===== config.mk =====
export PLATFORM = ihp-sg13g2
export DESIGN_NAME = udma_eth_frame_cfg_mc_flat
export DESIGN_NICKNAME = d
export VERILOG_FILES = /design/src/rtl/udma_eth_frame_pkg.sv /design/src/rtl/udma_eth_frame_cfg_mc_if.sv /design/src/rtl/udma_eth_frame_cfg_ch.sv /design/src/rtl/udma_eth_frame_cfg_mc.sv /design/src/flat_wrapper.sv
export SDC_FILE = /design/constraint.sdc
export NUM_CORES = 1
export LEC_CHECK = 0
export ABC_AREA = 1
export BUFFER_PORTS_ARGS = -buffer_cell sg13g2_buf_2
export CORE_MARGIN = 20
export CORE_UTILIZATION = 51
export DETAILED_ROUTE_END_ITERATION = 16
export MAX_ROUTING_LAYER = Metal4
export PLACE_DENSITY = 0.95
export REMOVE_ABC_BUFFERS = 1
export SYNTH_ARGS = -nofsm -noshare
export SYNTH_HDL_FRONTEND = slang
export SYNTH_SLANG_ARGS = --single-unit

===== constraint.sdc =====
create_clock -name clk_i -period 3.67 [get_ports clk_i]
set_input_delay 0.367 -clock clk_i [delete_from_list [all_inputs] [get_ports clk_i]]
set_output_delay 0.367 -clock clk_i [all_outputs]
set_load 0.03 [all_outputs]

===== src/rtl/udma_eth_frame_pkg.sv =====
// udma_eth_frame_pkg
//   Shared definitions for the eth-frame uDMA configuration register file:
//   per-channel register offsets, CFG register bit positions, the IRQ error
//   bit, and helpers that locate the IRQ_STATUS / IRQ_MASK words at the top
//   of the cfg address space.
package udma_eth_frame_pkg;

  // Word offset of a register inside a channel's 4-word window.
  typedef enum logic [1:0] {
    REG_SADDR = 2'd0,
    REG_SIZE  = 2'd1,
    REG_CFG   = 2'd2,
    REG_RSVD  = 2'd3
  } reg_off_e;

  // CFG register bit positions (write and readback share the layout).
  localparam int unsigned CFG_CONT_BIT  = 0;
  localparam int unsigned CFG_EN_BIT    = 4;
  localparam int unsigned CFG_PEND_BIT  = 5;
  localparam int unsigned CFG_CLR_BIT   = 6;
  localparam int unsigned CFG_DEFER_BIT = 7;

  // IRQ_STATUS / IRQ_MASK bit flagging an access to an unmapped address.
  localparam int unsigned IRQ_ERR_BIT = 31;

  // IRQ_STATUS sits one word below the top of the cfg space, IRQ_MASK at the top.
  function automatic int unsigned irq_status_addr(input int unsigned aw);
    return (32'd1 << aw) - 32'd2;
  endfunction

  function automatic int unsigned irq_mask_addr(input int unsigned aw);
    return (32'd1 << aw) - 32'd1;
  endfunction

endpackage


===== src/rtl/udma_eth_frame_cfg_mc_if.sv =====
// udma_eth_frame_cfg_mc_if
//   Peripheral-interconnect cfg bus of the eth-frame uDMA register file.
//   master: interconnect side (drives data/addr/valid/rwn).
//   slave : register file side (drives combinational read data and ready).
interface udma_eth_frame_cfg_mc_if #(
  parameter int unsigned CFG_AW = 5
);
  logic [31:0]       cfg_data_i;
  logic [CFG_AW-1:0] cfg_addr_i;
  logic              cfg_valid_i;
  logic              cfg_rwn_i;
  logic [31:0]       cfg_data_o;
  logic              cfg_ready_o;

  modport master (
    output cfg_data_i, cfg_addr_i, cfg_valid_i, cfg_rwn_i,
    input  cfg_data_o, cfg_ready_o
  );

  modport slave (
    input  cfg_data_i, cfg_addr_i, cfg_valid_i, cfg_rwn_i,
    output cfg_data_o, cfg_ready_o
  );
endinterface


===== src/rtl/udma_eth_frame_cfg_ch.sv =====
// udma_eth_frame_cfg_ch
//   One uDMA channel of the eth-frame cfg register file: start address, size
//   and continuous registers, one-cycle en/clr pulses, deferred start while
//   the core queue is full, and falling-edge detect of the core busy flag.
// Ports:
//   clk_i, rst_i          clock, asynchronous active-high reset
//   wr_saddr/size/cfg     decoded write strobes for this channel
//   wdata                 cfg write data
//   en_i, pending_i       core busy / queue-full for this channel
//   startaddr, size, continuous, en_o, clr_o   register outputs
//   deferred              start request parked behind a full queue
//   done                  en_i fell this cycle (status set on next edge)
//   en_req, size_zero     inputs to the optional error flag
module udma_eth_frame_cfg_ch
  import udma_eth_frame_pkg::*;
#(
  parameter int unsigned L2_AWIDTH_NOAL = 12,
  parameter int unsigned TRANS_SIZE     = 16
) (
  input  logic                      clk_i,
  input  logic                      rst_i,
  input  logic                      wr_saddr,
  input  logic                      wr_size,
  input  logic                      wr_cfg,
  input  logic [31:0]               wdata,
  input  logic                      en_i,
  input  logic                      pending_i,
  output logic [L2_AWIDTH_NOAL-1:0] startaddr,
  output logic [TRANS_SIZE-1:0]     size,
  output logic                      continuous,
  output logic                      en_o,
  output logic                      clr_o,
  output logic                      deferred,
  output logic                      done,
  output logic                      en_req,
  output logic                      size_zero
);

  logic en_prev;
  logic wr_clr;
  logic unused_wdata;

  assign wr_clr       = wr_cfg & wdata[CFG_CLR_BIT];
  assign en_req       = wr_cfg & wdata[CFG_EN_BIT] & ~wdata[CFG_CLR_BIT];
  assign size_zero    = (size == '0);
  assign done         = en_prev & ~en_i;
  assign unused_wdata = ^wdata;

  always_ff @(posedge clk_i or posedge rst_i) begin
    if (rst_i) begin
      startaddr  <= '0;
      size       <= '0;
      continuous <= 1'b0;
      en_o       <= 1'b0;
      clr_o      <= 1'b0;
      deferred   <= 1'b0;
      en_prev    <= 1'b0;
    end else begin
      en_o    <= 1'b0;
      clr_o   <= 1'b0;
      en_prev <= en_i;
      if (wr_saddr) startaddr <= wdata[L2_AWIDTH_NOAL-1:0];
      if (wr_size)  size      <= wdata[TRANS_SIZE-1:0];
      if (wr_cfg)   continuous <= wdata[CFG_CONT_BIT];
      // A fresh en write and a parked one are handled alike: fire when the
      // queue has room, otherwise (re)park. A second en while parked merges.
      if (wr_clr) begin
        clr_o    <= 1'b1;
        deferred <= 1'b0;
      end else if (en_req || deferred) begin
        if (pending_i) begin
          deferred <= 1'b1;
        end else begin
          en_o     <= 1'b1;
          deferred <= 1'b0;
        end
      end
    end
  end

endmodule


===== src/rtl/udma_eth_frame_cfg_mc.sv =====
// udma_eth_frame_cfg_mc
//   Multi-channel cfg register file of the eth-frame uDMA peripheral. Decodes
//   the cfg bus, muxes combinational readback, instantiates one
//   udma_eth_frame_cfg_ch per channel and holds IRQ_STATUS / IRQ_MASK / irq_o.
// Ports:
//   clk_i, rst_i         clock, asynchronous active-high reset
//   cfg                  cfg bus (slave modport)
//   cfg_startaddr_o, cfg_size_o, cfg_continuous_o   per-channel registers
//   cfg_en_o, cfg_clr_o  one-cycle start / clear pulses
//   cfg_en_i, cfg_pending_i, cfg_curr_addr_i, cfg_bytes_left_i   core status
//   irq_o                registered |(status & mask)
// Build option:
//   UDMA_ETH_FRAME_CFG_ERR_EN  adds per-channel size-0 start error bits
//   (IRQ_STATUS[NUM_CH+ch]) and an unmapped-access error bit (bit 31).
module udma_eth_frame_cfg_mc
  import udma_eth_frame_pkg::*;
#(
  parameter int unsigned NUM_CH         = 2,
  parameter int unsigned L2_AWIDTH_NOAL = 12,
  parameter int unsigned TRANS_SIZE     = 16,
  parameter int unsigned CFG_AW         = 5
) (
  input  logic                                  clk_i,
  input  logic                                  rst_i,
  udma_eth_frame_cfg_mc_if.slave                cfg,
  output logic [NUM_CH-1:0][L2_AWIDTH_NOAL-1:0] cfg_startaddr_o,
  output logic [NUM_CH-1:0][TRANS_SIZE-1:0]     cfg_size_o,
  output logic [NUM_CH-1:0]                     cfg_continuous_o,
  output logic [NUM_CH-1:0]                     cfg_en_o,
  output logic [NUM_CH-1:0]                     cfg_clr_o,
  input  logic [NUM_CH-1:0]                     cfg_en_i,
  input  logic [NUM_CH-1:0]                     cfg_pending_i,
  input  logic [NUM_CH-1:0][L2_AWIDTH_NOAL-1:0] cfg_curr_addr_i,
  input  logic [NUM_CH-1:0][TRANS_SIZE-1:0]     cfg_bytes_left_i,
  output logic                                  irq_o
);

  localparam logic [CFG_AW-1:0] STATUS_ADDR = CFG_AW'(irq_status_addr(CFG_AW));
  localparam logic [CFG_AW-1:0] MASK_ADDR   = CFG_AW'(irq_mask_addr(CFG_AW));
  localparam logic [31:0]       CH_BITS     = 32'((64'd1 << NUM_CH) - 64'd1);
`ifdef UDMA_ETH_FRAME_CFG_ERR_EN
  localparam logic [31:0] IMPL_BITS = CH_BITS | (CH_BITS << NUM_CH) | (32'd1 << IRQ_ERR_BIT);
`else
  localparam logic [31:0] IMPL_BITS = CH_BITS;
`endif

  int unsigned a_ch;
  reg_off_e    a_reg;
  logic        ch_hit, stat_hit, mask_hit, wr, unmapped;

  logic [NUM_CH-1:0] wr_saddr, wr_size, wr_cfg;
  logic [NUM_CH-1:0] deferred, done, en_req, size_zero;

  logic [31:0] status_q, mask_q, status_nxt, set_vec, clr_vec, rdata;

  always_comb begin
    a_ch     = 32'(cfg.cfg_addr_i[CFG_AW-1:2]);
    a_reg    = reg_off_e'(cfg.cfg_addr_i[1:0]);
    ch_hit   = (a_ch < NUM_CH) && (a_reg != REG_RSVD);
    stat_hit = (cfg.cfg_addr_i == STATUS_ADDR);
    mask_hit = (cfg.cfg_addr_i == MASK_ADDR);
    wr       = cfg.cfg_valid_i & ~cfg.cfg_rwn_i;
    unmapped = cfg.cfg_valid_i & ~ch_hit & ~stat_hit & ~mask_hit;
  end

  for (genvar c = 0; c < NUM_CH; c++) begin : g_ch
    logic sel;
    assign sel         = wr && ch_hit && (a_ch == unsigned'(c));
    assign wr_saddr[c] = sel && (a_reg == REG_SADDR);
    assign wr_size[c]  = sel && (a_reg == REG_SIZE);
    assign wr_cfg[c]   = sel && (a_reg == REG_CFG);

    udma_eth_frame_cfg_ch #(
      .L2_AWIDTH_NOAL (L2_AWIDTH_NOAL),
      .TRANS_SIZE     (TRANS_SIZE)
    ) u_ch (
      .clk_i      (clk_i),
      .rst_i      (rst_i),
      .wr_saddr   (wr_saddr[c]),
      .wr_size    (wr_size[c]),
      .wr_cfg     (wr_cfg[c]),
      .wdata      (cfg.cfg_data_i),
      .en_i       (cfg_en_i[c]),
      .pending_i  (cfg_pending_i[c]),
      .startaddr  (cfg_startaddr_o[c]),
      .size       (cfg_size_o[c]),
      .continuous (cfg_continuous_o[c]),
      .en_o       (cfg_en_o[c]),
      .clr_o      (cfg_clr_o[c]),
      .deferred   (deferred[c]),
      .done       (done[c]),
      .en_req     (en_req[c]),
      .size_zero  (size_zero[c])
    );
  end

`ifndef UDMA_ETH_FRAME_CFG_ERR_EN
  logic unused_err;
  assign unused_err = ^{en_req, size_zero, unmapped};
`endif

  // Sets are OR-ed in after the W1C so a same-cycle event is never lost.
  always_comb begin
    set_vec = '0;
    for (int unsigned c = 0; c < NUM_CH; c++) begin
      set_vec[c] = done[c];
`ifdef UDMA_ETH_FRAME_CFG_ERR_EN
      set_vec[NUM_CH+c] = en_req[c] & size_zero[c];
`endif
    end
`ifdef UDMA_ETH_FRAME_CFG_ERR_EN
    set_vec[IRQ_ERR_BIT] = unmapped;
`endif
    clr_vec    = (wr && stat_hit) ? cfg.cfg_data_i : '0;
    status_nxt = ((status_q & ~clr_vec) | set_vec) & IMPL_BITS;
  end

  always_ff @(posedge clk_i or posedge rst_i) begin
    if (rst_i) begin
      status_q <= '0;
      mask_q   <= '0;
      irq_o    <= 1'b0;
    end else begin
      status_q <= status_nxt;
      if (wr && mask_hit) mask_q <= cfg.cfg_data_i & IMPL_BITS;
      irq_o <= |(status_q & mask_q);
    end
  end

  always_comb begin
    rdata = '0;
    if (stat_hit) begin
      rdata = status_q;
    end else if (mask_hit) begin
      rdata = mask_q;
    end else if (ch_hit) begin
      for (int unsigned c = 0; c < NUM_CH; c++) begin
        if (a_ch == c) begin
          case (a_reg)
            REG_SADDR: rdata = 32'(cfg_curr_addr_i[c]);
            REG_SIZE:  rdata = 32'(cfg_bytes_left_i[c]);
            REG_CFG: begin
              rdata[CFG_CONT_BIT]  = cfg_continuous_o[c];
              rdata[CFG_EN_BIT]    = cfg_en_i[c];
              rdata[CFG_PEND_BIT]  = cfg_pending_i[c];
              rdata[CFG_DEFER_BIT] = deferred[c];
            end
            default: rdata = '0;
          endcase
        end
      end
    end
  end

  assign cfg.cfg_data_o  = rdata;
  assign cfg.cfg_ready_o = 1'b1;

endmodule


===== src/flat_wrapper.sv =====
// flat-port wrapper written by rule: the top's interface ports become plain ports
module udma_eth_frame_cfg_mc_flat import udma_eth_frame_pkg::*;
#(
  parameter int unsigned NUM_CH         = 2,
  parameter int unsigned L2_AWIDTH_NOAL = 12,
  parameter int unsigned TRANS_SIZE     = 16,
  parameter int unsigned CFG_AW         = 5
)
  (clk_i, rst_i, cfg_startaddr_o, cfg_size_o, cfg_continuous_o, cfg_en_o, cfg_clr_o, cfg_en_i, cfg_pending_i, cfg_curr_addr_i, cfg_bytes_left_i, irq_o, cfg_cfg_data_i, cfg_cfg_addr_i, cfg_cfg_valid_i, cfg_cfg_rwn_i, cfg_cfg_data_o, cfg_cfg_ready_o);
  udma_eth_frame_cfg_mc_if #(.CFG_AW(CFG_AW)) cfg_i ();
  input  logic clk_i;
  input  logic rst_i;
  output logic [NUM_CH-1:0][L2_AWIDTH_NOAL-1:0] cfg_startaddr_o;
  output logic [NUM_CH-1:0][TRANS_SIZE-1:0] cfg_size_o;
  output logic [NUM_CH-1:0] cfg_continuous_o;
  output logic [NUM_CH-1:0] cfg_en_o;
  output logic [NUM_CH-1:0] cfg_clr_o;
  input  logic [NUM_CH-1:0] cfg_en_i;
  input  logic [NUM_CH-1:0] cfg_pending_i;
  input  logic [NUM_CH-1:0][L2_AWIDTH_NOAL-1:0] cfg_curr_addr_i;
  input  logic [NUM_CH-1:0][TRANS_SIZE-1:0] cfg_bytes_left_i;
  output logic irq_o;
  input wire logic [$bits(cfg_i.cfg_data_i)-1:0] cfg_cfg_data_i;
  input wire logic [$bits(cfg_i.cfg_addr_i)-1:0] cfg_cfg_addr_i;
  input wire logic [$bits(cfg_i.cfg_valid_i)-1:0] cfg_cfg_valid_i;
  input wire logic [$bits(cfg_i.cfg_rwn_i)-1:0] cfg_cfg_rwn_i;
  output wire logic [$bits(cfg_i.cfg_data_o)-1:0] cfg_cfg_data_o;
  output wire logic [$bits(cfg_i.cfg_ready_o)-1:0] cfg_cfg_ready_o;
  assign cfg_i.cfg_data_i = cfg_cfg_data_i;
  assign cfg_i.cfg_addr_i = cfg_cfg_addr_i;
  assign cfg_i.cfg_valid_i = cfg_cfg_valid_i;
  assign cfg_i.cfg_rwn_i = cfg_cfg_rwn_i;
  assign cfg_cfg_data_o = cfg_i.cfg_data_o;
  assign cfg_cfg_ready_o = cfg_i.cfg_ready_o;
  udma_eth_frame_cfg_mc #(.NUM_CH(NUM_CH), .L2_AWIDTH_NOAL(L2_AWIDTH_NOAL), .TRANS_SIZE(TRANS_SIZE), .CFG_AW(CFG_AW)) u_core (.clk_i(clk_i), .rst_i(rst_i), .cfg(cfg_i), .cfg_startaddr_o(cfg_startaddr_o), .cfg_size_o(cfg_size_o), .cfg_continuous_o(cfg_continuous_o), .cfg_en_o(cfg_en_o), .cfg_clr_o(cfg_clr_o), .cfg_en_i(cfg_en_i), .cfg_pending_i(cfg_pending_i), .cfg_curr_addr_i(cfg_curr_addr_i), .cfg_bytes_left_i(cfg_bytes_left_i), .irq_o(irq_o));
endmodule

## Word-level counts from Yosys, hierarchy flattened

Cells that the tools add are included.

| operators by class | value |
|---|---|
| $lt $le $gt $ge | 1 |
| eq/ne operators | 6 |
| muxes and demuxes | 32 |
| bitwise logic cells | 17 |
| reduce and logical (&&, ||, !) cells | 19 |

Operators with widths:

| kind | number |
|---|---|
| $mux 32 | 5 |
| $pmux 24 s3 | 1 |
| $logic_not 32->1 | 1 |
| $reduce_or 32->1 | 1 |
| $pmux 8 s2 | 1 |
| $pmux 1 s3 | 5 |
| $mux 1 | 14 |
| $logic_and 1x1->1 | 12 |
| $pmux 2 s3 | 2 |
| $eq 5x5->1 const B | 2 |
| $and 1x1->1 | 9 |
| $pmux 3 s3 | 1 |
| $pmux 3 s2 | 1 |
| $and 2x2->2 | 2 |
| $not 1->1 | 4 |
| $reduce_bool 2->1 | 2 |
| $eq 3x1->1 const B | 1 |
| $lt 3x2->1 const B | 1 |
| $eq 2x1->1 const B | 1 |
| $eq 2x2->1 const B | 1 |
| $logic_not 2->1 | 1 |
| $logic_or 1x1->1 | 2 |
| $mux 2 | 1 |
| $ne 2x2->1 const B | 1 |
| other kinds (3) | 3 |

| storage, ports and cells | value |
|---|---|
| register bits after elaboration | 71 |
| input bits | 101 |
| output and inout bits | 96 |
| logic and storage cells | 92 |

## Depth between registers and ports, before layout

Gate-level depths: netlist of the first run.

| depth | value |
|---|---|
| depth in word-level cells | 10 |
| mapped depth | 8 |
| gate-level depth less buffers | 7 |

## Modules after synthesis

From an unflattened synthesis of the first run, not the netlist that was laid out.

| second synthesis, totals | value |
|---|---|
| cell total of the unflattened synthesis | 423 |
| area, all modules | 6954.1 µm² |

By module, submodules not included:

| module | times used | cells an instance | area each (µm²) | sequential area each (µm²) |
|---|---|---|---|---|
| udma_eth_frame_cfg_ch | 2 | 127 | 2640.0 | 1616.6 |
| udma_eth_frame_cfg_mc | 1 | 169 | 1674.2 | 244.9 |

## Worst setup path before layout of the first run

OpenSTA, ideal clock, no wires.

| path | value |
|---|---|
| path type | input-to-output |
| start | input cfg_cfg_addr_i[0] |
| end | output cfg_cfg_data_o[10] |
| arrival time | 1040 ps |
| required time | 3303 ps |
| path slack | 2263 ps |
| cell stages on the path | 4 |
| buffers on the path | 1 |
| cells stage by stage | nor2_2 -> buf_1 -> a22oi_1 -> o21ai_1 |

| between the ends | value |
|---|---|
| cells in the longest elaborated chain, start to end | 8 |
| elaborated cells between the ends (all ways) | 14 |
| those cells by class | eq/ne: 5; mux: 7; reduce/logical: 2 |

Ends and longest elaborated chain:

| element | line | RTL |
|---|---|---|
| start, declared | flat_wrapper.sv:24 | `input wire logic [$bits(cfg_i.cfg_addr_i)-1:0] cfg_cfg_addr_i;` |
| $eq 2x1->1 / $logic_not 2->1 (equally long branches) | udma_eth_frame_cfg_mc.sv:139 | `case (a_reg)` |
| $pmux 8 s2 | udma_eth_frame_cfg_mc.sv:139 |  |
| $mux 32 | udma_eth_frame_cfg_mc.sv:138 | `if (a_ch == c) begin` |
| $pmux 24 s3 | udma_eth_frame_cfg_mc.sv:139 |  |
| $mux 32 | udma_eth_frame_cfg_mc.sv:138 |  |
| $mux 32 | udma_eth_frame_cfg_mc.sv:136 | `end else if (ch_hit) begin` |
| $mux 32 | udma_eth_frame_cfg_mc.sv:134 | `end else if (mask_hit) begin` |
| $mux 32 * | udma_eth_frame_cfg_mc.sv:132 | `if (stat_hit) begin` |
| end, declared | flat_wrapper.sv:27 | `output wire logic [$bits(cfg_i.cfg_data_o)-1:0] cfg_cfg_data_o;` |

Every way passes the cells marked *; elsewhere a longest branch is shown, timed or not.

## Worst setup path after layout of the first run

| path | value |
|---|---|
| start | input cfg_cfg_addr_i[1] |
| end | output cfg_cfg_data_o[8] |

The elaborated chain is that of the path after synthesis.

==> metrics.cfg, run 1 <==
[worst_setup_path]
worstPathArrival_ns=1.46
crit_path_start=cfg_cfg_addr_i[1]
cp.depth=9
path_buf_inv=5
crit_fanout=8
max_stage_delay_ns=0.19
reg2regPathDepth=3
r2r-end=u_core.g_ch[0].u_ch.en_o
r2r_start=u_core.g_ch[0].u_ch.deferred
crit_family=buffers and inverters
required_ns=3.30
cp_slowest_cell=buf_1
path_cells=buf_2 > nor2_2 > buf_1 > buf_1 > buf_1 > a22oi_1 > nand2b_1 > o21ai_1 > buf_2
worst-setup-path-type=in -> out
worstSetupEndpointType=output port
r2r_setup_slack_ns=3.17
start_kind=input pin
path_common_cell=buf_1

[hold_path]
min_path_cells=1
min-delay-start=cfg_en_i[1]
min_to=u_core.g_ch[1].u_ch.en_prev
hold_class=in -> reg

[timing]
fanout_violations=1
worst_pin_slew_ns=0.243
final-hold-violation-count=0
fmax_mhz=546
setup_tns_ns=0
rsz0062_at_grt=false
finClkSkew_ns=0.00188
setup_violations=0
fin_crit_sh_pct=49.9
post-route-min-period_ns=1.83
slew_headroom_pct=90.3
drv_slew=0

[global_route]
grt_pass1_wl_um=24600
use_metal3_pct=17.6
grt_overflow_total=0
grt.total_usage_pct=13.9
grt_pass1_vias=3470
grt_use_metal4_pct=0.228
grt_max_degree=17
use_metal2_pct=22.9
grt_antenna_before_repair=0
grt-busiest-layer=Metal2

[synth]
ys_warn_count=1
seq_area_frac_synth_pct=56.0
syn_inst=403
ys_types=19
synthesis.area_sq_mm=0.00621
syn_area_per_cell_sq_um=15.4
synth-seq-cells=71

[drt]
wl_per_cell_um=27.5
vias_per_cell=5.66
totalWireLength_um=16700
ant_nets=0
drt_pass1_iterations=4
drt-initial-drc-count=263
drc=0
vias=3434

[clocking]
clk_latency_ns=0.33
hold_buffers=0
numCtsBuffers=17
cts_buffer_depth=2
cts_setup_buffers=0
htree_levels=4
root_buffer=buf_4
cts_resized=0
cts_tree=built
clock_sinks=71
path_clk_slew_ns=0.03

[job]
max_cap_viol_count=0

[floorplan]
initial_core_util_pct=53.4
die_width_um=150
core_sq_mm=0.0116
die_h_um=150
rows=28
pin_count=197
dieArea_sq_mm=0.0226
n_tap_cell=0

[place]
io_buffers=163
post_dp_cell_area_sq_mm=0.00773
place_congestion=0.833
dpl.hpwl_um=13800

[cells_and_area]
num_antenna_cells=0
final_common_cell=buf_2
synthToLayoutAreaGrowth_pct=31.6
layout_common_cells=buf_2, nand2_1, dfrbpq_1, o21ai_1, inv_1
fin_nets=701
fin_area_sq_mm=0.00817
drive_gt1_share_pct=31.6

[power]
vdd_drop_max_uv=5280
power_density_mw_per_mm2=244
p_leak_nw=272

[run_status]
status=complete, but fails checks
violations=fanout limit

## cells by family after synthesis
kind of cell | share of synthesized area, %
and+or+nand+nor | 21.4
AOI/OAI and AO/OA | 13.9
buffers and inverters | 8.53
DFF | 56.0
other | 0.234
## synthesized netlist by cell type
cell type	count	area, sq um
nor2_2	5	54.4
buf_1	26	189
nand2_2	5	54.4
inv_1	33	180
nand3_1	14	127
o21ai_1	70	635
nand2_1	107	777
tiehi	1	7.26
nor2b_1	4	36.3
a22oi_1	21	228
tielo	1	7.26
buf_2	5	45.4
nor4_1	2	21.8
nor2_1	17	123
nor3_2	2	32.7
dfrbpq_1	71	3480
buf_4	8	116
nand2b_1	9	81.6
nor3_1	2	18.1
## worst max path at each step
stage,end
2_1_floorplan,u_core.g_ch[0].u_ch.clr_o
3_3_place_gp,cfg_cfg_data_o[9]
3_5_place_dp,cfg_cfg_data_o[9]
4_1_cts,cfg_cfg_data_o[9]
5_1_grt,cfg_cfg_data_o[9]
6_report,cfg_cfg_data_o[8]
## through the flow
| step | power [W] | hold WS [ns] | cells | worst slack (ns) | util (%) |
|---|---|---|---|---|---|
| after floorplan | 0.00133 | 0.257 | 379 | 1.86 | - |
| after global placement | 0.00144 | 0.261 | 581 | 1.90 | 66.5 |
| after detailed placement | 0.00146 | 0.276 | 581 | 1.88 | 66.5 |
| after CTS | 0.00200 | 0.132 | 607 | 1.87 | 70.3 |
| after global routing | 0.00206 | 0.114 | 607 | 1.75 | 70.3 |
| final | 0.00199 | 0.140 | 607 | 1.84 | 70.3 |
## area by class of cell
class,instances,area [sq um]
flip-flops and latches,71,3480
fillers,549,3460
multi-input cells,258,2190
repair buffers,202,1760
clock buffers,17,392
inverters,33,180
tie cells,17,123
clock inverters,9,49.0
## flip-flops by register name, indices dropped and copies added, names as in the netlist
name and flops:
u_core.g_ch.u_ch.en_o 2, u_core.g_ch.u_ch.clr_o 2, u_core.g_ch.u_ch.startaddr 24, u_core.irq_o 1, u_core.g_ch.u_ch.deferred 2, u_core.g_ch.u_ch.en_prev 2
u_core.mask_q 2, u_core.g_ch.u_ch.continuous 2, u_core.g_ch.u_ch.size 32, u_core.status_q 2
## report_power, final
part / switching (W) / internal (W) / total [W]
Combinational: 0.000181 / 0.0000959 / 0.000277
Sequential: 0.0000270 / 0.00114 / 0.00117
Clock: 0.000209 / 0.000335 / 0.000544
Total: 0.000417 / 0.00157 / 0.00199
## metal layers
layer   part of all wire [%]  wire length (um)  vias up
Metal3                    50              8410      102
Metal2                    45              7540     1594
Metal4                   4.3               718        0
Metal1                     -                 -     1738
Metal5                     0                 0        -
(Power assumes the default switching activity.)
==> run 2: changes to the inputs <==
Settings changed: CORE_UTILIZATION 51 to 47, PLACE_DENSITY 0.95 to 0.93.
Clock period 3.67 ns to 1.76 ns, I/O delays scaled along.
==> run 2 against run 1 <==
The run still ends with fanout limit unresolved. First-iteration DRC count is 23% lower. Total power increased by 110%. Flip-flop and latch count unchanged. Highest routed layer unchanged. Setup slack worse by 1.4 ns. Cell count increased by 0.33%. Combinational power is 110% higher. Routed wire length is 1.5% higher. Critical path type unchanged. Register-to-register slack got worse by 1.9 ns. Clock skew increased by 0.00078 ns. Worst hold slack worse by 0.12 ns.
==> metrics.cfg, run 2 (synthesized netlist as in run 1, its figures left out) <==
[run_status]
status=complete, but fails checks  ; unchanged
violations=fanout limit  ; unchanged

[job]
max_cap_viol_count=0  ; unchanged

[clocking]
cts_buffer_depth=2  ; unchanged
clock_sinks=71  ; unchanged
numCtsBuffers=17  ; unchanged
clk_latency_ns=0.33  ; about the same
htree_levels=4  ; unchanged
path_clk_slew_ns=0.03  ; about the same
root_buffer=buf_4  ; unchanged
cts_resized=0  ; unchanged
cts_tree=built  ; unchanged

[cells_and_area]
top_register=u_core.g_ch.u_ch.size  ; unchanged
fin_nets=703  ; was 701
multiInputGateArea_sq_mm=0.00219  ; unchanged
largest_reg_flops=32  ; unchanged
layout_common_cells=buf_2, nand2_1, dfrbpq_1, o21ai_1, inv_1  ; unchanged
utilization_pct=65.3  ; was 70.3%
fillers=616  ; was 549
num_antenna_cells=0  ; unchanged
drive_gt1_share_pct=31.9  ; was 31.6%
instances_no_fill=609  ; was 607
top_regs=u_core.g_ch.u_ch.size (32), u_core.g_ch.u_ch.startaddr (24)  ; unchanged
synthToLayoutAreaGrowth_pct=32.2  ; was 31.6%
final_common_cell=buf_2  ; unchanged
register_area_sq_mm=0.00348  ; unchanged

[power]
p_leak_nw=331  ; was 272 nW
vdd_drop_max_uv=5520  ; was 5280 uV
power_density_mw_per_mm2=506  ; was 244 mW/mm^2

[worst_setup_path]
worstSetupEndpointType=output port  ; unchanged
r2r_start=u_core.g_ch[0].u_ch.deferred  ; unchanged
start_kind=input pin  ; unchanged
worst-setup-path-type=in -> out  ; unchanged
reg2regPathDepth=3  ; unchanged
worstPathArrival_ns=1.16  ; was 1.46 ns
path_cells=buf_2 > inv_1 > nor2_2 > buf_1 > buf_1 > a22oi_1 > nand2b_1 > o21ai_1 > buf_2  ; was buf_2 > nor2_2 > buf_1 > buf_1 > buf_1 > a22oi_1 > nand2b_1 > o21ai_1 > buf_2
cp_slowest_cell=nor2_2  ; was buf_1
crit_path_start=cfg_cfg_addr_i[0]  ; was cfg_cfg_addr_i[1]
max_stage_delay_ns=0.16  ; was 0.19 ns
required_ns=1.58  ; was 3.30 ns
crit_fanout=7  ; was 8

[global_route]
grt_overflow_total=0  ; unchanged
use_metal2_pct=22.1  ; was 22.9%
grt_use_metal4_pct=0.250  ; was 0.228%
grt-busiest-layer=Metal2  ; unchanged
grt_pass1_wl_um=25300  ; was 24,600 um
grt_pass1_vias=3557  ; was 3,470
grt_antenna_before_repair=0  ; unchanged
grt_max_degree=17  ; unchanged
use_metal3_pct=16.5  ; was 17.6%
grt.total_usage_pct=13.3  ; was 13.9%

[timing]
setup_tns_ns=0  ; unchanged
rsz0062_at_grt=false  ; unchanged
finClkSkew_ns=0.00266  ; was 0.00188 ns
final-hold-violation-count=0  ; unchanged
post-route-min-period_ns=1.34
setup_violations=0  ; unchanged
fin_crit_sh_pct=76.2
worst_pin_slew_ns=0.239  ; was 0.243 ns
drv_slew=0  ; unchanged
fmax_mhz=746
slew_headroom_pct=90.5  ; was 90.3%
fanout_violations=1  ; unchanged

[drt]
drt_pass1_iterations=4  ; unchanged
drt-initial-drc-count=202  ; was 263
totalWireLength_um=16900  ; was 16,700 um
ant_nets=0  ; unchanged
drc=0  ; unchanged
wl_per_cell_um=27.8  ; was 27.5 um
vias_per_cell=5.57  ; was 5.66
vias=3395  ; was 3,434

[place]
place_inst=581  ; unchanged
io_buffers=163  ; unchanged
dpl.hpwl_um=13900  ; was 13,800 um
place_congestion=0.813  ; was 0.833

[floorplan]
pin_count=197  ; unchanged
die_h_um=155  ; was 150 um
rows=29  ; was 28
initial_core_util_pct=49.4  ; was 53.4%
die_width_um=155  ; was 150 um
dieArea_sq_mm=0.0240  ; was 0.0226 sq mm
n_tap_cell=0  ; unchanged
core_sq_mm=0.0126  ; was 0.0116 sq mm

[hold_path]
min_path_cells=3  ; was 1
min-delay-start=cfg_pending_i[0]  ; was cfg_en_i[1]
hold_class=in -> reg  ; unchanged

==> run 2: timing repair <==
item                                    in CTS  in global routing
endpoints found under the setup margin       0                  0
setup buffers                                0                  0
hold endpoints to repair                     2                  0
hold buffers                                 2                  0
==> run 2: critical path, delay by kind of cell <==
| kind | cells | cell delay [ns] |
|---|---|---|
| AND/OR/NAND/NOR | 2 | 0.26 |
| AO/OA/AOI/OAI | 2 | 0.14 |
| buffers and inverters | 5 | 0.59 |
==> run 2: final cells by class <==
| class | count | area share (%) |
|---|---|---|
| timing repair buffer | 204 | 21.9 |
| sequential | 71 | 42.4 |
| clock buffer | 17 | 4.77 |
| multi-input combinational | 258 | 26.7 |
| tie | 17 | 1.50 |
| inverter | 33 | 2.19 |
| clock inverter | 9 | 0.597 |
==> run 2: through the flow <==
stage	hold slack, ns	cell area, sq um	total power (W)	setup slack, ns
after global placement	0.265	7740	0.00301	0.463
final	0.0197	8210	0.00415	0.420
after floorplan	0.208	5970	0.00277	0.138
after global routing	0.00930	8210	0.00429	0.316
after CTS	0.0111	8210	0.00417	0.422
after detailed placement	0.273	7740	0.00303	0.417
==> run 2: final timing paths <==
check,to,slack (ns)
worst max-delay path,cfg_cfg_data_o[10],0.42
worst max register to register,u_core.g_ch[0].u_ch.en_o,1.26
min in group asynchronous,u_core.g_ch[1].u_ch.startaddr[10],0.22
worst min-delay path,u_core.g_ch[0].u_ch.deferred,0.02
max in group asynchronous,u_core.g_ch[1].u_ch.size[3],1.04
worst min register to register,u_core.status_q[0],0.28
==> run 2: power breakdown <==
part | switching (W) | internal, W | total, W
sequential | 0.0000545 | 0.00238 | 0.00244
combinational | 0.000379 | 0.000202 | 0.000581
clock | 0.000432 | 0.000699 | 0.00113
total | 0.000865 | 0.00329 | 0.00415
==> run 2: routing by layer <==
metal,wire [um],vias to the layer above,share of wire (%)
Metal3,8580,97,51
Metal4,466,0,2.8
Metal5,0,-,0
Metal1,-,1742,-
Metal2,7880,1556,47
==> run 3: changes to the inputs <==
Settings changed: CORE_UTILIZATION 47 to 42, PLACE_DENSITY 0.93 to 0.88.
Clock period 1.76 ns to 1.1 ns, I/O delays scaled along.
==> run 3 against run 2 <==
The run still ends with fanout limit unresolved. Critical path type unchanged. Sequential share of layout area fell by 1.9 points. Non-clock buffer count is 27 higher. Flip-flop and latch count stayed put. Count of clock-buffer cells in the layout unchanged. Design area is 4.8% higher. Global-route usage fell by 0.95 points.
==> metrics.cfg, run 3 (synthesized netlist as in run 1, its figures left out) <==
[run_status]
status=complete, but fails checks  ; unchanged
violations=fanout limit  ; unchanged

[power]
p_leak_nw=412  ; was 331 nW
vdd_drop_max_uv=16400  ; was 5520 uV
power_density_mw_per_mm2=779  ; was 506 mW/mm^2

[drt]
metal3_length_um=8630  ; was 8580 um
totalWireLength_um=17400  ; was 16,900 um
wl_metal4_um=413  ; was 466 um
drc=0  ; unchanged
wl_metal2_um=8340  ; was 7880 um
wl_per_cell_um=27.3  ; was 27.8 um
vias_per_cell=5.45  ; was 5.57
ant_nets=0  ; unchanged
drt_pass1_iterations=4  ; unchanged
drt-initial-drc-count=194  ; was 202
vias=3466  ; was 3,395

[global_route]
grt_max_degree=17  ; unchanged
grt_overflow_total=0  ; unchanged
grt_pass1_wl_um=25700  ; was 25,300 um
grt_antenna_before_repair=0  ; unchanged
grt_pass1_vias=3531  ; was 3,557
grt.total_usage_pct=12.4  ; was 13.3%

[worst_setup_path]
r2r-end=u_core.g_ch[1].u_ch.en_o  ; was u_core.g_ch[0].u_ch.en_o
crit_path_start=cfg_cfg_addr_i[0]  ; unchanged
required_ns=0.99  ; was 1.58 ns
worst-setup-path-type=in -> out  ; unchanged
reg2regPathDepth=3  ; unchanged
worstPathArrival_ns=0.98  ; was 1.16 ns
start_kind=input pin  ; unchanged
r2r_setup_slack_ns=0.61  ; was 1.26 ns
crit_fanout=5  ; was 7
worstSetupEndpointType=output port  ; unchanged
r2r_start=u_core.g_ch[1].u_ch.deferred  ; was u_core.g_ch[0].u_ch.deferred

[timing]
setup_violations=0  ; unchanged
fmax_mhz=921
final-hold-violation-count=0  ; unchanged
fin_crit_sh_pct=98.8
slew_headroom_pct=89.1  ; was 90.5%
worst_pin_slew_ns=0.274  ; was 0.239 ns
finClkSkew_ns=0.00258  ; was 0.00266 ns
rsz0062_at_grt=true  ; was false
post-route-min-period_ns=1.09
drv_slew=0  ; unchanged
layout_setup_ws_ns=0.0137  ; was 0.420 ns
fanout_violations=1  ; unchanged
hold_ws_ns=0.0264  ; was 0.0197 ns

[place]
io_buffers=163  ; unchanged
post_dp_cell_area_sq_mm=0.00792  ; was 0.00774 sq mm
place_congestion=0.804  ; was 0.813
dpl.hpwl_um=14000  ; was 13,900 um
pre_cts_ws_ns=0.0209  ; was 0.417 ns

[floorplan]
initial_core_util_pct=43.7  ; was 49.4%
dieArea_sq_mm=0.0261  ; was 0.0240 sq mm
pin_count=197  ; unchanged
n_tap_cell=0  ; unchanged
core_sq_mm=0.0142  ; was 0.0126 sq mm
die_h_um=162  ; was 155 um
rows=31  ; was 29
die_width_um=162  ; was 155 um

[clocking]
clock_sinks=71  ; unchanged
cts_tree=built  ; unchanged
path_clk_slew_ns=0.03  ; about the same
htree_levels=4  ; unchanged
numCtsBuffers=17  ; unchanged
clk_latency_ns=0.33  ; about the same
cts_buffer_depth=2  ; unchanged
root_buffer=buf_4  ; unchanged

[cells_and_area]
top_register=u_core.g_ch.u_ch.size  ; unchanged
layout_common_cells=buf_2, nand2_1, o21ai_1, dfrbpq_1, inv_1  ; was buf_2, nand2_1, dfrbpq_1, o21ai_1, inv_1
fin_area_sq_mm=0.00860  ; was 0.00821 sq mm
num_antenna_cells=0  ; unchanged
fin_nets=730  ; was 703
final_common_cell=buf_2  ; unchanged
synthToLayoutAreaGrowth_pct=38.5  ; was 32.2%
largest_reg_flops=32  ; unchanged
top_regs=u_core.g_ch.u_ch.size (32), u_core.g_ch.u_ch.startaddr (24)  ; unchanged
utilization_pct=60.4  ; was 65.3%
drive_gt1_share_pct=34.3  ; was 31.9%

[hold_path]
hold_class=in -> reg  ; unchanged
min-delay-start=cfg_cfg_data_i[11]  ; was cfg_pending_i[0]
min_path_cells=3  ; unchanged
min_to=u_core.g_ch[1].u_ch.size[11]  ; was u_core.g_ch[0].u_ch.deferred

[job]
max_cap_viol_count=0  ; unchanged

[run 3: power breakdown]
group          internal [W]  total [W]  switching [W]
Sequential          0.00382    0.00391      0.0000950
Clock               0.00112    0.00182       0.000698
Combinational      0.000357   0.000968       0.000610
[run 3: cell type report]
type,instances,area (sq um)
fillers,745,5630
flip-flops and latches,71,3480
multi-input cells,258,2210
repair buffers,231,2170
clock buffers,17,392
inverters,33,183
tie cells,17,123
clock inverters,9,49.0
[run 3: how the worst max path moves through the flow]
stage	depth (start not counted)	slack [ns]	end
floorplan	1	-0.46	u_core.g_ch[0].u_ch.clr_o
global placement	8	0.04	u_core.g_ch[0].u_ch.startaddr[4]
detailed placement	8	0.02	u_core.g_ch[0].u_ch.startaddr[11]
CTS	5	0.03	cfg_cfg_data_o[0]
global route	11	-0.05	cfg_cfg_data_o[4]
finish	11	0.01	cfg_cfg_data_o[4]
[run 3: stage by stage]
stage / cells / TNS [ns] / total power, W
floorplan: 379 / -32.35 / 0.00443
global placement: 595 / 0 / 0.00483
detailed placement: 595 / 0 / 0.00487
CTS: 630 / 0 / 0.00670
global route: 636 / -0.0466 / 0.00693
finish: 636 / 0 / 0.00670
[run 3: worst max-delay path, cell delays in order]
cell,delay (ns)
buf_2,0.07
inv_1,0.05
nor2_2,0.12
buf_8,0.11
buf_1,0.08
buf_1,0.10
nand2_1,0.06
nand3_1,0.05
nand2_1,0.06
nand2_1,0.05
buf_4,0.11
[run 3: what timing repair did]
action | 4_1_cts | 5_1_grt
endpoints found under the hold margin | 17 | 0
hold buffers | 9 | 0
setup buffers | 0 | 6
setup endpoints to repair | 0 | 5
resized for setup | 0 | 10
[run 3: layer usage]
metal	up-vias	track usage (%)	share of wire (%)
Metal5	-	-	0
Metal2	1585	21.0	48
Metal4	0	0	2.4
Metal3	83	15.2	50
Metal1	1798	-	-
